### config.mk
export PLATFORM = ihp-sg13g2
export DESIGN_NAME = mvu_job_dispatcher
export DESIGN_NICKNAME = d
export VERILOG_FILES = /design/src/rtl/mvu_pkg.sv /design/src/rtl/mvu_job_fifo.sv /design/src/rtl/mvu_job_dispatcher.sv
export SDC_FILE = /design/constraint.sdc
export NUM_CORES = 1
export LEC_CHECK = 0
export BUFFER_PORTS_ARGS = -buffer_cell sg13g2_buf_1
export CAP_MARGIN = 20
export CORE_ASPECT_RATIO = 1.1
export CORE_MARGIN = 25
export CORE_UTILIZATION = 50
export CTS_CLUSTER_DIAMETER = 80
export CTS_CLUSTER_SIZE = 8
export DETAILED_ROUTE_END_ITERATION = 8
export PLACE_DENSITY = 0.75
export SYNTH_ARGS = -nofsm -noshare
export SYNTH_HDL_FRONTEND = slang
export SYNTH_SLANG_ARGS = --single-unit
### constraint.sdc
create_clock -name clk -period 2.35 [get_ports clk]
set_clock_uncertainty 0.2 [all_clocks]
set_input_delay 0.235 -clock clk [delete_from_list [all_inputs] [get_ports clk]]
set_output_delay 0.235 -clock clk [all_outputs]
set_load 0.01 [all_outputs]
### src/rtl/mvu_pkg.sv
// Shared MVU types: job descriptor, queue depth and per-MVU dispatch state.
package mvu_pkg;

    localparam int NMVU           = 8;
    localparam int BCNTDWN        = 29;
    localparam int MVU_JOBQ_DEPTH = 4;

    typedef struct packed {
        logic [NMVU-1:0]    mvusel;
        logic [BCNTDWN-1:0] countdown;
    } mvu_job_t;

    typedef enum logic {
        MVU_IDLE = 1'b0,
        MVU_BUSY = 1'b1
    } mvu_state_t;

endpackage

### src/rtl/mvu_job_fifo.sv
// Synchronous job queue of mvu_job_t; head is read straight from the storage flops.
module mvu_job_fifo
    import mvu_pkg::*;
#(
    parameter int DEPTH = MVU_JOBQ_DEPTH,
    localparam int AW = (DEPTH > 1) ? $clog2(DEPTH) : 1,
    localparam int LW = $clog2(DEPTH + 1)
) (
    input  logic          clk,
    input  logic          rst_n,
    input  logic          push,
    input  mvu_job_t      push_data,
    input  logic          pop,
    output mvu_job_t      head,
    output logic          full,
    output logic          empty,
    output logic [LW-1:0] level
);

    mvu_job_t       mem [DEPTH];
    logic [AW-1:0]  wr_ptr;
    logic [AW-1:0]  rd_ptr;
    logic           wr_en;
    logic           rd_en;

    assign full  = (level == LW'(DEPTH));
    assign empty = (level == '0);
    assign wr_en = push & ~full;
    assign rd_en = pop & ~empty;
    assign head  = mem[rd_ptr];

    // Pointers wrap naturally because DEPTH is a power of two.
    always_ff @(posedge clk or negedge rst_n) begin
        if (!rst_n) begin
            wr_ptr <= '0;
            rd_ptr <= '0;
            level  <= '0;
            for (int i = 0; i < DEPTH; i++) begin
                mem[i] <= '0;
            end
        end else begin
            if (wr_en) begin
                mem[wr_ptr] <= push_data;
                wr_ptr      <= wr_ptr + AW'(1);
            end
            if (rd_en) begin
                rd_ptr <= rd_ptr + AW'(1);
            end
            case ({wr_en, rd_en})
                2'b10:   level <= level + LW'(1);
                2'b01:   level <= level - LW'(1);
                default: level <= level;
            endcase
        end
    end

endmodule

### src/rtl/mvu_job_dispatcher.sv
// MVU job dispatcher: queues job descriptors and launches them in order onto idle MVUs,
// tracking per-MVU busy and sticky completion interrupts.
// Optional feature macro: MVU_DISPATCH_TIMEOUT_EN adds a per-MVU watchdog and the
// timeout_err output.
//
// Per-MVU state:
//   state    | meaning
//   MVU_IDLE | no outstanding job; eligible for dispatch
//   MVU_BUSY | job dispatched; waiting for done (or watchdog expiry)
module mvu_job_dispatcher
    import mvu_pkg::*;
#(
    parameter int NMVU       = mvu_pkg::NMVU,
    parameter int BCNTDWN    = mvu_pkg::BCNTDWN,
    parameter int FIFO_DEPTH = MVU_JOBQ_DEPTH,
    parameter int TIMEOUT_W  = 20,
    localparam int LVL_W     = $clog2(FIFO_DEPTH + 1)
) (
    input  logic                           clk,
    input  logic                           rst_n,
    input  logic                           job_valid,
    output logic                           job_ready,
    input  logic [NMVU-1:0]                job_mvusel,
    input  logic [BCNTDWN-1:0]             job_countdown,
    output logic [NMVU-1:0]                start,
    output logic [NMVU-1:0][BCNTDWN-1:0]   countdown,
    input  logic [NMVU-1:0]                done,
    output logic [NMVU-1:0]                busy,
    output logic [NMVU-1:0]                irq,
    input  logic [NMVU-1:0]                irq_ack,
    output logic [LVL_W-1:0]               fifo_level
`ifdef MVU_DISPATCH_TIMEOUT_EN
    ,
    output logic [NMVU-1:0]                timeout_err
`endif
);

    // The descriptor struct is sized from the package, so the top must agree with it.
    if (NMVU != mvu_pkg::NMVU || BCNTDWN != mvu_pkg::BCNTDWN || TIMEOUT_W < 2 ||
        FIFO_DEPTH < 2 || (FIFO_DEPTH & (FIFO_DEPTH - 1)) != 0) begin : g_bad_cfg
        $error("mvu_job_dispatcher: illegal parameter combination");
    end

    mvu_job_t        push_job;
    mvu_job_t        head_job;
    logic            q_full;
    logic            q_empty;
    logic            dispatch;
    logic [NMVU-1:0] sel;

    assign push_job  = '{mvusel: job_mvusel, countdown: job_countdown};
    assign job_ready = ~q_full;

    // Registered busy is the only view used: a done in this cycle does not free the MVU yet.
    assign dispatch = ~q_empty && ((head_job.mvusel & busy) == '0);
    assign sel      = head_job.mvusel & {NMVU{dispatch}};

    mvu_job_fifo #(
        .DEPTH (FIFO_DEPTH)
    ) u_jobq (
        .clk       (clk),
        .rst_n     (rst_n),
        .push      (job_valid & job_ready),
        .push_data (push_job),
        .pop       (dispatch),
        .head      (head_job),
        .full      (q_full),
        .empty     (q_empty),
        .level     (fifo_level)
    );

    for (genvar i = 0; i < NMVU; i++) begin : g_mvu
        mvu_state_t         state_q, state_d;
        logic               irq_q, irq_d;
        logic               start_q;
        logic [BCNTDWN-1:0] cd_q, cd_d;
        logic               tmo_hit;

`ifdef MVU_DISPATCH_TIMEOUT_EN
        localparam logic [TIMEOUT_W-1:0] TMO_LAST = '1;
        logic [TIMEOUT_W-1:0] tmo_cnt_q, tmo_cnt_d;
        logic                 terr_q, terr_d;

        // Fires on the edge where the counter reaches its last value without a done.
        assign tmo_hit        = (state_q == MVU_BUSY) && !done[i] &&
                                (tmo_cnt_q == TMO_LAST - TIMEOUT_W'(1));
        assign timeout_err[i] = terr_q;
`else
        assign tmo_hit = 1'b0;
`endif

        assign busy[i]      = (state_q == MVU_BUSY);
        assign irq[i]       = irq_q;
        assign start[i]     = start_q;
        assign countdown[i] = cd_q;

        // Next-state: dispatch/complete transitions, sticky irq with set priority over ack.
        always_comb begin
            state_d = state_q;
            irq_d   = irq_q;
            cd_d    = cd_q;
            case (state_q)
                MVU_IDLE: begin
                    if (sel[i]) begin
                        state_d = MVU_BUSY;
                        cd_d    = head_job.countdown;
                    end
                end
                MVU_BUSY: begin
                    if (done[i] || tmo_hit) begin
                        state_d = MVU_IDLE;
                    end
                end
                default: state_d = MVU_IDLE;
            endcase
            if (irq_ack[i]) begin
                irq_d = 1'b0;
            end
            if (((state_q == MVU_BUSY) && done[i]) || tmo_hit) begin
                irq_d = 1'b1;
            end
`ifdef MVU_DISPATCH_TIMEOUT_EN
            tmo_cnt_d = tmo_cnt_q;
            terr_d    = terr_q;
            if (sel[i]) begin
                tmo_cnt_d = '0;
            end else if (state_q == MVU_BUSY) begin
                tmo_cnt_d = tmo_cnt_q + TIMEOUT_W'(1);
            end
            if (irq_ack[i]) begin
                terr_d = 1'b0;
            end
            if (tmo_hit) begin
                terr_d = 1'b1;
            end
`endif
        end

        // Per-MVU state, start pulse, held countdown config and interrupt registers.
        always_ff @(posedge clk or negedge rst_n) begin
            if (!rst_n) begin
                state_q   <= MVU_IDLE;
                irq_q     <= 1'b0;
                start_q   <= 1'b0;
                cd_q      <= '0;
`ifdef MVU_DISPATCH_TIMEOUT_EN
                tmo_cnt_q <= '0;
                terr_q    <= 1'b0;
`endif
            end else begin
                state_q   <= state_d;
                irq_q     <= irq_d;
                start_q   <= sel[i];
                cd_q      <= cd_d;
`ifdef MVU_DISPATCH_TIMEOUT_EN
                tmo_cnt_q <= tmo_cnt_d;
                terr_q    <= terr_d;
`endif
            end
        end
    end

endmodule

# After elaboration in Yosys (flattened, before gate mapping)
# Cells that the tools add are included.
[word_totals]
reg_bits = 411
input_bits = 56
output_inout_bits = 260
wordCells = 146
[op_classes]
n_addsub = 4
n_lt_le_gt_ge = 3
eq_ne = 3
mux = 47
n_bitwise = 17
reduce_logical = 29
[ops]
columns = ["cell", "n"]
rows = [
  ["$bwmux W148", 1],
  ["$mux W37", 3],
  ["$bmux W37 S2", 1],
  ["$demux W37 S2", 1],
  ["$mux W1", 32],
  ["$reduce_bool A2 Y1", 9],
  ["$and A8 B8 Y8", 2],
  ["$pmux W1 S2", 8],
  ["$reduce_and A2 Y1", 8],
  ["$logic_and A1 B1 Y1", 10],
  ["$not A1 Y1", 10],
  ["$logic_not A8 Y1", 1],
  ["$ge A3 B3 Y1 const B", 2],
  ["$not A2 Y3", 2],
  ["$pmux W3 S2", 1],
  ["$add A2 B1 Y2 const B", 2],
  ["$add A3 B1 Y3 const B", 1],
  ["$and A1 B1 Y1", 3],
  ["$eq A3 B3 Y1 const B", 1],
  ["$logic_not A3 Y1", 1],
  ["$lt A3 B1 Y1 const B", 1],
  ["$sub A3 B1 Y3 const B", 1],
  ["$eq A2 B1 Y1 const B", 1],
  ["$eq A2 B2 Y1 const B", 1],
]

# Depth between registers and ports, before layout
# Gate-level depths: netlist (run 1).
[depth]
word_depth = 10
ltp_mapped = 11
mapped_depth_nobuf = 5

# Hierarchy
# A second synthesis (run 1) with hierarchy kept.
[unflattened]
cells_unflattened = 1042
area_unflattened_um2 = 31811.4
[by_module_without_submodules]
columns = ["module", "instances", "cells_each", "area_each_um2", "seq_area_each_um2"]
rows = [
  ["mvu_job_dispatcher", 1, 633, 19007.2, 12541.1],
  ["mvu_job_fifo", 1, 409, 12804.2, 7593.3],
]

# Least setup slack after synthesis (run 1)
# OpenSTA, ideal clock, no wires.
[synth_path]
path_type = "reg2reg"
from = "register u_jobq.rd_ptr[0]"
to = "register g_mvu[6].cd_q[0]"
setup_ps = 118
arrival_ps = 1326
t_required_ps = 2032
slack_ps = 706
stages_incl_launch_ff = 12
synth_period_minus_slack_ps = 1644
cell_sequence = "dfrbpq_1 buf_8 buf_16 mux4_1 a22oi_1 and3_1 buf_8 buf_8 nand3_1 buf_4 buf_8 mux2_1"
[synth_between]
elab_chain_cells = 9
[synth_rtl]
columns = ["item", "line", "text"]
rows = [
  ["from (decl)", "mvu_job_fifo.sv:22", "logic [AW-1:0] rd_ptr;"],
  ["from (signal assigned)", "mvu_job_fifo.sv:47", "rd_ptr <= rd_ptr + AW'(1);"],
  ["$not A2 Y3 (implied by the code) *", "mvu_job_fifo.sv:30", "assign head = mem[rd_ptr];"],
  ["$bmux W37 S2 *", "mvu_job_fifo.sv:30", ""],
  ["$mux W37 (implied by the code) * (2 in a row)", "mvu_job_fifo.sv:30", ""],
  ["$and A8 B8 Y8", "mvu_job_dispatcher.sv:55", "assign dispatch = ~q_empty && ((head_job.mvusel & busy) == '0);"],
  ["$logic_not A8 Y1", "mvu_job_dispatcher.sv:55", ""],
  ["$logic_and A1 B1 Y1", "mvu_job_dispatcher.sv:55", ""],
  ["$and A8 B8 Y8", "mvu_job_dispatcher.sv:56", "assign sel = head_job.mvusel & {NMVU{dispatch}};"],
  ["$reduce_and A2 Y1 (no source line)", "-", ""],
  ["to (signal assigned)", "mvu_job_dispatcher.sv:145", "cd_q <= '0;"],
  ["to (signal assigned)", "mvu_job_dispatcher.sv:154", "cd_q <= cd_d;"],
  ["to (decl)", "mvu_job_dispatcher.sv:76", "logic [BCNTDWN-1:0] cd_q, cd_d;"],
]
# Every way passes the cells marked *; elsewhere a longest branch is shown, timed or not. The select of a mux whose other input is x is not followed.
# A chain may end at the register's enable or synchronous reset.

# Worst setup path in the final report (run 1)
[layout_path]
from = "register u_jobq.rd_ptr[0]"
to = "register g_mvu[0].cd_q[16]"
[layout_between]
elab_chain_cells = 9
[layout_rtl]
columns = ["item", "line"]
rows = [
  ["$not A2 Y3 (implied by the code) *", "mvu_job_fifo.sv:30"],
  ["$bmux W37 S2 *", "mvu_job_fifo.sv:30"],
  ["$mux W37 (implied by the code) * (2 in a row)", "mvu_job_fifo.sv:30"],
  ["$and A8 B8 Y8", "mvu_job_dispatcher.sv:55"],
  ["$logic_not A8 Y1", "mvu_job_dispatcher.sv:55"],
  ["$logic_and A1 B1 Y1", "mvu_job_dispatcher.sv:55"],
  ["$and A8 B8 Y8", "mvu_job_dispatcher.sv:56"],
  ["$reduce_and A2 Y1 (no source line)", "-"],
  ["to (signal assigned)", "mvu_job_dispatcher.sv:145"],
  ["to (signal assigned)", "mvu_job_dispatcher.sv:154"],
  ["to (decl)", "mvu_job_dispatcher.sv:76"],
]
# Marks and branches as above.

==> reports/metrics.yaml, run 1 <==
clock_network:
  clk_pin_slew_ns: 0.03
  cts_inserted_buffers: 61
  cts_max_level: 3
  cts_tree: "done"
  cts_sinks: 411
  clockBufferDepth: 3
  root_buffer: "buf_8"
  cts_resized: 0
  clock_latency_ns: 0.34
grt:
  grt_max_degree: 9
  gr-usage-all-layers_pct: 9.25
  grt_pass1_wl_um: 92300
  antenna_found_initial: 0
  grt_overflow: 0
  grt_pass1_vias: 11000
synthesis:
  synth_top_area_share_pct: 65.8
  synth_comb_area_leader: "multiplexers"
  avgSynthCellArea_um2: 29.2
  ys_types: 29
  ys_ff_latch: 411
  syn_inst: 1048
  muxShareOfSynthArea_pct: 27.2
  synth_most_common_cell: "dfrbpq_1"
  synthXorXnorAreaFrac_pct: 0.285
  synth.yosys.warnings: 1
  yosysTopAreaCell: "dfrbpq_1"
  yosys-top-cells-area: "dfrbpq_1, mux2_1, mux4_1, buf_1, buf_4"
  synth_simple_gate_area_share_pct: 0.949
  synth_compound_gate_area_share_pct: 0.977
  syn_area_mm2: 0.0306
  synth-main-ff-cell: "dfrbpq_1"
  syn_nets: 1104
  synth_commonest_cells: "dfrbpq_1, mux2_1, buf_1, inv_1, mux4_1"
  ys_seq_area_share_pct: 65.8
die:
  die_x_um: 286
  ios: 316
  die_h_um: 309
  start_util_pct: 50.6
  placement_rows: 68
  core_mm2: 0.0605
  n_tap_cell: 0
  die-area_mm2: 0.0884
finish:
  stdcell_area_mm2: 0.0367
  instances_no_fill: 1537
  final_nets: 1589
  diodes: 0
  area_delta_synth_final_pct: 20.0
  drive_above_1_share_pct: 7.03
setup_path:
  end_kind: "flip-flop"
  critPathMaxFanout: 8
  required_ns: 2.36
  cp_slowest_cell: "mux4_1"
  critPathMaxStageDelay_ns: 0.32
  crit_top_cell: "buf_1"
  crit_type: "reg -> reg"
  r2r_cells: 9
  cpLargestDelayFamily: "buffers and inverters"
  path_cells: "buf_1, mux4_1, nand2_1, and3_1, buf_8, nand3_1, buf_2, buf_1, mux2_1"
  cp_num_cells: 9
  crit_buf_inv: 4
  critPathLaunchType: "flip-flop"
  cp.arrival_ns: 2.23
timing:
  finalSetupViolations: 0
  tns_ns: 0
  rsz0062_at_grt: "false"
  slew-limit-headroom_pct: 82.9
  worst_pin_slew_ns: 0.428
  fin_ws_ns: 0.130
  drv_fanout: 0
  hold_viol: 0
  max_freq_mhz: 450
  fin_crit_sh_pct: 94.5
  maxSlewViolCount: 0
  period_minus_slack_ns: 2.22
place:
  dp_hpwl_um: 49800
  dp.cells: 1414
  placed_cell_area_mm2: 0.0330
  port-buffer-count: 315
  dp_slack_ns: 0.126
  routabilityCongestion: 0.556
run:
  maxCapViolCount: 0
detailed_routing:
  dr.pass1.iters: 4
  post_drt_wl_per_cell_um: 41.5
  viasPerCell: 6.58
  drtIter0Drc: 623
  final_antenna_net_count: 0
  drc: 0
  wirelength_um: 63800
  num_vias: 10100
pwr:
  power_density_mw_per_mm2: 881
  power.total_mw: 32.4
  vdd_drop_max_mv: 15.1
  leakage_nw: 1820
hold_path:
  min-delay-path-class: "in -> async"
status:
  outcome: "finished, final reports clean"
power by group:
group / switching (mW) / internal (mW)
combinational: 4.88 / 5.77
clock: 1.98 / 3.75
sequential: 1.33 / 14.6
total: 8.19 / 24.2
cell families after synthesis:
| kind of cell | after synthesis |
|---|---|
| mux | 419 |
| flops | 411 |
| buf+inv | 153 |
| simple gates | 30 |
| compound gates | 29 |
| xor+xnor | 6 |
flip-flops by register name (all words and copies together) (netlist names):
name	count
g_mvu.irq_q	8
g_mvu.start_q	8
u_jobq.rd_ptr	2
u_jobq.level	3
g_mvu.state_q	8
g_mvu.cd_q	232
u_jobq.wr_ptr	2
u_jobq.mem	148
placed cells by master, fill, tap and decap left out, drive strengths merged:
cell type and count:
a21o 1, a21oi 5, a221oi 1, a22oi 12, and2 1, and3 4, and4 1, buf 550
dfrbpq 411, dlygate4sd3 55, inv 37, mux2 383, mux4 36, nand2 4, nand3 12, nand3b 1
nand4 1, nor2 1, nor2b 1, nor3 2, nor4 1, o21ai 10, or2 1, xnor2 4
xor2 2
worst reg2reg max path: stages, from the launching register on:
cell and delay, ns:
dfrbpq_1 0.18, buf_1 0.21, mux4_1 0.32, nand2_1 0.06, and3_1 0.25, buf_8 0.14, nand3_1 0.17, buf_2 0.20
buf_1 0.21, mux2_1 0.17
metal layers:
layer   up-vias  wire [um]  GRT usage [%]
Metal2     4927      35200           23.6
Metal4        0       1070         0.0830
Metal3      148      27600           14.3
Metal5        -          0              0
Metal1     5035          -              -
through the flow:
step / hold WS, ns / util (%)
global route: 0.0362 / 60.7
CTS: 0.0392 / 60.7
global placement: 0.0883 / 54.6
floorplan: 0.0766 / -
finish: 0.0739 / 60.7
detailed placement: 0.0954 / 54.6
timing repair:
item                                    4_1_cts  5_1_grt
endpoints found under the setup margin        0        4
setup buffers                                 0        1
endpoints found under the hold margin       165        0
hold buffers                                 55        0
final cells by class:
| cell class | count | area (um^2) |
|---|---|---|
| multi-input cells | 484 | 9000 |
| clock buffers | 66 | 2780 |
| clock inverters | 1 | 7.26 |
| flip-flops and latches | 411 | 20100 |
| fillers | 2692 | 23700 |
| repair buffers | 539 | 4600 |
| inverters | 36 | 196 |
final timing paths:
check	end	from	slack, ns
worst min register to register	g_mvu[1].irq_q	g_mvu[1].irq_q	0.10
worst max register to register	g_mvu[0].cd_q[16]	u_jobq.rd_ptr[0]	0.13
worst min-delay path	g_mvu[6].cd_q[13]	rst_n	0.07
worst max-delay path	g_mvu[0].cd_q[16]	u_jobq.rd_ptr[0]	0.13
max in group asynchronous	u_jobq.mem[16]	rst_n	1.17
min in group clk	g_mvu[1].irq_q	g_mvu[1].irq_q	0.10
(Power assumes the default switching activity.)
==> run 2, diff against run 1 <==
==> constraint.sdc (replaced) <==
create_clock -name clk -period 2.35 [get_ports clk]
set_clock_uncertainty 0.2 [all_clocks]
set_input_delay 0.1175 -clock clk [delete_from_list [all_inputs] [get_ports clk]]
set_output_delay 0.1175 -clock clk [all_outputs]
set_load 0.01 [all_outputs]
==> run 2 against run 1 <==
  * Routed wire length is 1.4% higher
  * Register-to-register slack barely moved
  * Critical path depth is 1 higher
  * Clock power about the same
  * Die area unchanged
  * First-iteration DRC count shrank 14%
  * Global-route usage is 0.062 points higher
  * Sequential cell count stayed put
  * Fmax shrank 0.60%
  * Cell count shrank 0.20%
  * Critical path type unchanged
  * Sequential share of layout area up 0.079 points
  * Total power rose by 0.19%
==> reports/metrics.yaml, run 2 (synthesis results as in run 1) <==
status:
  outcome: "finished, final reports clean"
timing:
  tns_ns: 0
  finalSetupViolations: 0
  maxSlewViolCount: 0
  fin_ws_ns: 0.116
  slew-limit-headroom_pct: 81.9
  hold_viol: 0
  worst_pin_slew_ns: 0.453
  fin_crit_sh_pct: 95.0
  hold_ws_ns: 0.0994
  drv_fanout: 0
  max_freq_mhz: 448
  rsz0062_at_grt: "false"
  period_minus_slack_ns: 2.23
setup_path:
  critPathLaunchType: "flip-flop"
  end_kind: "flip-flop"
  critPathMaxFanout: 8
  required_ns: 2.36
  cp.arrival_ns: 2.24
  crit_type: "reg -> reg"
die:
  n_tap_cell: 0
  ios: 316
  core_mm2: 0.0605
  die_h_um: 309
  die-area_mm2: 0.0884
  start_util_pct: 50.6
  placement_rows: 68
  die_x_um: 286
detailed_routing:
  viasPerCell: 6.58
  final_antenna_net_count: 0
  wirelength_um: 64700
  post_drt_wl_per_cell_um: 42.2
  drc: 0
  num_vias: 10100
  dr.pass1.iters: 4
  drtIter0Drc: 536
pwr:
  pwr-share-comb_pct: 33.0
  power_density_mw_per_mm2: 884
  internal_power_mw: 24.1
  switchingPower_mw: 8.28
  seq_power_share_pct: 49.4
  vdd_drop_max_mv: 12.7
  leakage_nw: 1810
  p_clk_share_pct: 17.6
  switching_share_pct: 25.5
  power.total_mw: 32.4
clock_network:
  cts_tree: "done"
  clk_pin_slew_ns: 0.03
  cts_inserted_buffers: 61
  cts_max_level: 3
  cts_resized: 0
  root_buffer: "buf_8"
  clockBufferDepth: 3
  clock_latency_ns: 0.34
  cts_sinks: 411
grt:
  grt_pass1_vias: 10900
  gr-usage-all-layers_pct: 9.31
  grt_overflow: 0
  antenna_found_initial: 0
  grt_pass1_wl_um: 92300
  grt_max_degree: 9
finish:
  mostFrequentLayoutCells: "buf_1, dfrbpq_1, mux2_1"
  stdcell_area_mm2: 0.0367
  top_register: "g_mvu.cd_q"
  largest_register_ffs: 232
  drive_above_1_share_pct: 6.32
  area_delta_synth_final_pct: 19.9
  top_regs: "g_mvu.cd_q: 232 flops, u_jobq.mem: 148 flops"
  final_nets: 1586
  final_util_pct: 60.6
  diodes: 0
  layout_commonest_cell: "buf_1"
  instances_no_fill: 1534
place:
  dp.cells: 1409
  routabilityCongestion: 0.557
  dp_hpwl_um: 50400
  placed_cell_area_mm2: 0.0329
  dp_slack_ns: 0.131
  port-buffer-count: 315
run:
  maxCapViolCount: 0
hold_path:
  min-delay-path-class: "in -> reg"
run 2: cell types whose count changed in the layout (fill, tap and decap cells not counted), sizes merged:
cell         previous run  this run
buf                   550       544
dlygate4sd3            55        57
inv                    37        38
run 2: final cells by class:
cell class | count | area, um^2
clock buffers | 65 | 2750
clock inverters | 2 | 16.3
fillers | 2729 | 23800
inverters | 36 | 196
multi-input cells | 484 | 9000
flip-flops and latches | 411 | 20100
repair buffers | 536 | 4560
run 2: power groups by stage:
stage	registers (mW)	clock network [mW]	logic, mW
3_5_place_dp	16.1	0	10.6
2_1_floorplan	16.0	0	7.64
4_1_cts	16.0	5.73	10.8
6_report	16.0	5.72	10.7
5_1_grt	16.3	5.99	11.5
3_3_place_gp	16.0	0	10.5
run 2: layer usage:
layer / vias to the layer above / wire [um] / track usage [%] / share of wire [%]
Metal1: 5025 / - / - / -
Metal2: 4924 / 35700 / 24.3 / 55
Metal3: 150 / 27600 / 14.0 / 43
Metal4: 2 / 1400 / 0 / 2.2
Metal5: - / 7 / 0 / 0.011
run 2: path summary, 6_finish.rpt:
path | start | slack [ns] | depth (start not counted) | end
setup / recovery | u_jobq.rd_ptr[0] | 0.12 | 10 | g_mvu[7].cd_q[18]
hold / removal | done[0] | 0.1 | 3 | g_mvu[0].state_q
setup reg to reg | u_jobq.rd_ptr[0] | 0.12 | 10 | g_mvu[7].cd_q[18]
hold reg to reg | g_mvu[6].irq_q | 0.1 | 2 | g_mvu[6].irq_q
max in group asynchronous | rst_n | 0.90 | 6 | g_mvu[4].cd_q[14]
min in group asynchronous | rst_n | 0.39 | 3 | g_mvu[0].cd_q[13]
run 2: worst max-delay path, cell delays in order, from the launching register on:
cell and delay, ns:
dfrbpq_1 0.25, buf_8 0.13, buf_1 0.22, nor2b_1 0.08, a22oi_1 0.10, and3_1 0.26, buf_8 0.13, nand3_1 0.17
buf_4 0.18, buf_1 0.19, mux2_1 0.19
run 2: timing repair:
| item | CTS | global route |
|---|---|---|
| endpoints found under the setup margin | 0 | 3 |
| hold buffers | 57 | 0 |
| setup buffers | 0 | 1 |
| hold endpoints to repair | 171 | 0 |
==> run 3, diff against run 2 <==
--- a/config.mk
+++ b/config.mk
@@ -8,12 +8,11 @@
 export BUFFER_PORTS_ARGS = -buffer_cell sg13g2_buf_1
 export CAP_MARGIN = 20
 export CORE_ASPECT_RATIO = 1.1
-export CORE_MARGIN = 25
-export CORE_UTILIZATION = 50
+export CORE_UTILIZATION = 45
 export CTS_CLUSTER_DIAMETER = 80
 export CTS_CLUSTER_SIZE = 8
 export DETAILED_ROUTE_END_ITERATION = 8
-export PLACE_DENSITY = 0.75
+export PLACE_DENSITY = 0.68
 export SYNTH_ARGS = -nofsm -noshare
 export SYNTH_HDL_FRONTEND = slang
 export SYNTH_SLANG_ARGS = --single-unit
==> run 3 against run 2 <==
  * Count of clock-buffer cells in the layout rose by 1
  * Final area about the same
  * Critical path depth fell by 1
  * Via count decreased by 3.1%
  * Clock power is essentially flat
  * Core utilization down 5.6 points
  * Worst setup slack better by 0.047 ns
  * Combinational power about the same
  * Sequential share of layout area is essentially flat
  * Sequential cell count is the same
  * Sequential power hardly changed
  * Cell count fell by 0.13%
  * Largest cell class unchanged
  * Highest routed layer is now Metal4
==> reports/metrics.yaml, run 3 (synthesis results as in run 1) <==
setup_path:
  critPathLaunchType: "flip-flop"
  path_cells: "buf_4, mux4_1, a22oi_1, and3_1, buf_1, nand3_1, buf_2, buf_2, mux2_1"
  r2r_slack_ns: 0.16
  r2r_cells: 9
  cp_slowest_cell: "dfrbpq_1"
  crit_type: "reg -> reg"
  worstReg2RegStart: "u_jobq.rd_ptr[0]"
  critPathMaxStageDelay_ns: 0.26
  r2r_end: "g_mvu[1].cd_q[3]"
  crit_top_cell: "buf_2"
  cp.arrival_ns: 2.20
  required_ns: 2.37
  end_kind: "flip-flop"
  critPathMaxFanout: 8
  crit_start: "u_jobq.rd_ptr[0]"
detailed_routing:
  drc: 0
  viasPerCell: 6.39
  dr_wl_metal4_um: 820
  wl_metal3_um: 28000
  wl_metal2_um: 32100
  top_layer: "Metal4"
  dr.pass1.iters: 4
  final_antenna_net_count: 0
  post_drt_wl_per_cell_um: 39.7
  num_vias: 9789
  wirelength_um: 60900
  drtIter0Drc: 423
place:
  port-buffer-count: 315
  dp_hpwl_um: 47000
  dp_slack_ns: 0.0973
  dp.cells: 1409
  routabilityCongestion: 0.507
  placed_cell_area_mm2: 0.0330
timing:
  rsz0062_at_grt: "false"
  max_freq_mhz: 457
  tns_ns: 0
  maxSlewViolCount: 0
  hold_viol: 0
  finalSetupViolations: 0
  fin_ws_ns: 0.163
  period_minus_slack_ns: 2.19
  drv_fanout: 0
  worst_pin_slew_ns: 0.610
  fin_crit_sh_pct: 93.1
  slew-limit-headroom_pct: 75.7
run:
  maxCapViolCount: 0
die:
  start_util_pct: 45.9
  die-area_mm2: 0.0875
  core_mm2: 0.0666
  placement_rows: 71
  die_h_um: 308
  die_x_um: 284
  n_tap_cell: 0
  ios: 316
clock_network:
  cts_tree: "done"
  cts_sinks: 411
  clock_latency_ns: 0.34
  cts_resized: 0
  cts_max_level: 3
  cts_inserted_buffers: 61
  clockBufferDepth: 3
  root_buffer: "buf_8"
  clk_pin_slew_ns: 0.03
pwr:
  vdd_drop_max_mv: 6.78
  switchingPower_mw: 8.03
  pwr-share-comb_pct: 32.6
  internal_power_mw: 24.2
  power.total_mw: 32.2
  leakage_nw: 2180
  p_clk_share_pct: 17.8
  switching_share_pct: 24.9
  seq_power_share_pct: 49.6
  power_density_mw_per_mm2: 878
grt:
  grt_max_degree: 9
  grt_pass1_vias: 11000
  grt_overflow: 0
  antenna_found_initial: 0
  grt_pass1_wl_um: 89900
  gr-usage-all-layers_pct: 9.05
finish:
  final_nets: 1584
  diodes: 0
  top_regs: "g_mvu.cd_q: 232 flops, u_jobq.mem: 148 flops"
  fill_cells: 3243
  layout_commonest_cell: "buf_1"
  mostFrequentLayoutCells: "buf_1, dfrbpq_1, mux2_1"
  stdcell_area_mm2: 0.0367
  instances_no_fill: 1532
  area_delta_synth_final_pct: 19.8
  top_register: "g_mvu.cd_q"
  drive_above_1_share_pct: 6.79
  largest_register_ffs: 232
hold_path:
  min_path_cells: 3
  min-delay-path-class: "in -> reg"
  min-delay-start: "done[1]"
  whs_endpoint: "g_mvu[1].state_q"
status:
  outcome: "finished, final reports clean"
[run 3: changes by cell type in the layout (fill, tap and decap cells not counted), sizes merged]
cell / change
dlygate4sd3: -2
inv: -1
buf: +1
[run 3: repair_timing]
item | CTS | global route
hold buffers | 55 | 0
setup buffers | 0 | 1
hold endpoints to repair | 169 | 0
setup endpoints to repair | 0 | 6
[run 3: how the worst max path moves through the flow]
stage	end	slack, ns	cells after the start
4_1_cts	g_mvu[0].cd_q[2]	0.08	9
3_5_place_dp	g_mvu[0].cd_q[2]	0.1	9
3_3_place_gp	g_mvu[0].cd_q[0]	0.16	9
5_1_grt	g_mvu[1].cd_q[1]	0.04	9
2_1_floorplan	g_mvu[6].cd_q[0]	0.71	11
6_report	g_mvu[1].cd_q[3]	0.16	9
[run 3: metrics by stage]
stage / utilization (%) / hold WS [ns]
2_1_floorplan: - / -0.00868
3_3_place_gp: 49.5 / 0.0728
3_5_place_dp: 49.5 / 0.0715
4_1_cts: 55.0 / 0.0533
5_1_grt: 55.0 / 0.0467
6_report: 55.0 / 0.0885
[run 3: cell type report]
type	count	area (um^2)	share of cell area, %
Sequential cell	411	20100	54.9
Clock inverter	1	7.26	0.0198
Clock buffer	66	2780	7.57
Multi-Input combinational cell	484	9000	24.5
Inverter	36	196	0.535
Timing Repair Buffer	534	4540	12.4
[run 3: per-layer routing]
metal   vias to the layer above  GRT usage, %
Metal4                        0         0.129
Metal2                     4670          22.0
Metal5                        -             0
Metal1                     5026             -
Metal3                       93          14.8
[run 3: power by group through the flow]
| stage | logic (mW) | registers (mW) | clock network, mW |
|---|---|---|---|
| 6_report | 10.5 | 16.0 | 5.74 |
| 4_1_cts | 10.7 | 16.0 | 5.76 |
| 3_5_place_dp | 10.6 | 16.1 | 0 |
| 3_3_place_gp | 10.4 | 16.0 | 0 |
| 5_1_grt | 11.4 | 16.3 | 6.00 |
| 2_1_floorplan | 7.64 | 16.0 | 0 |
[run 3: critical path, delay by kind of cell (launching register included)]
kind,cells,cell delay [ns]
muxes,2,0.42
and+or+nand+nor,2,0.35
AOI/OAI and AO/OA,1,0.10
DFF,1,0.26
buffers and inverters,4,0.72
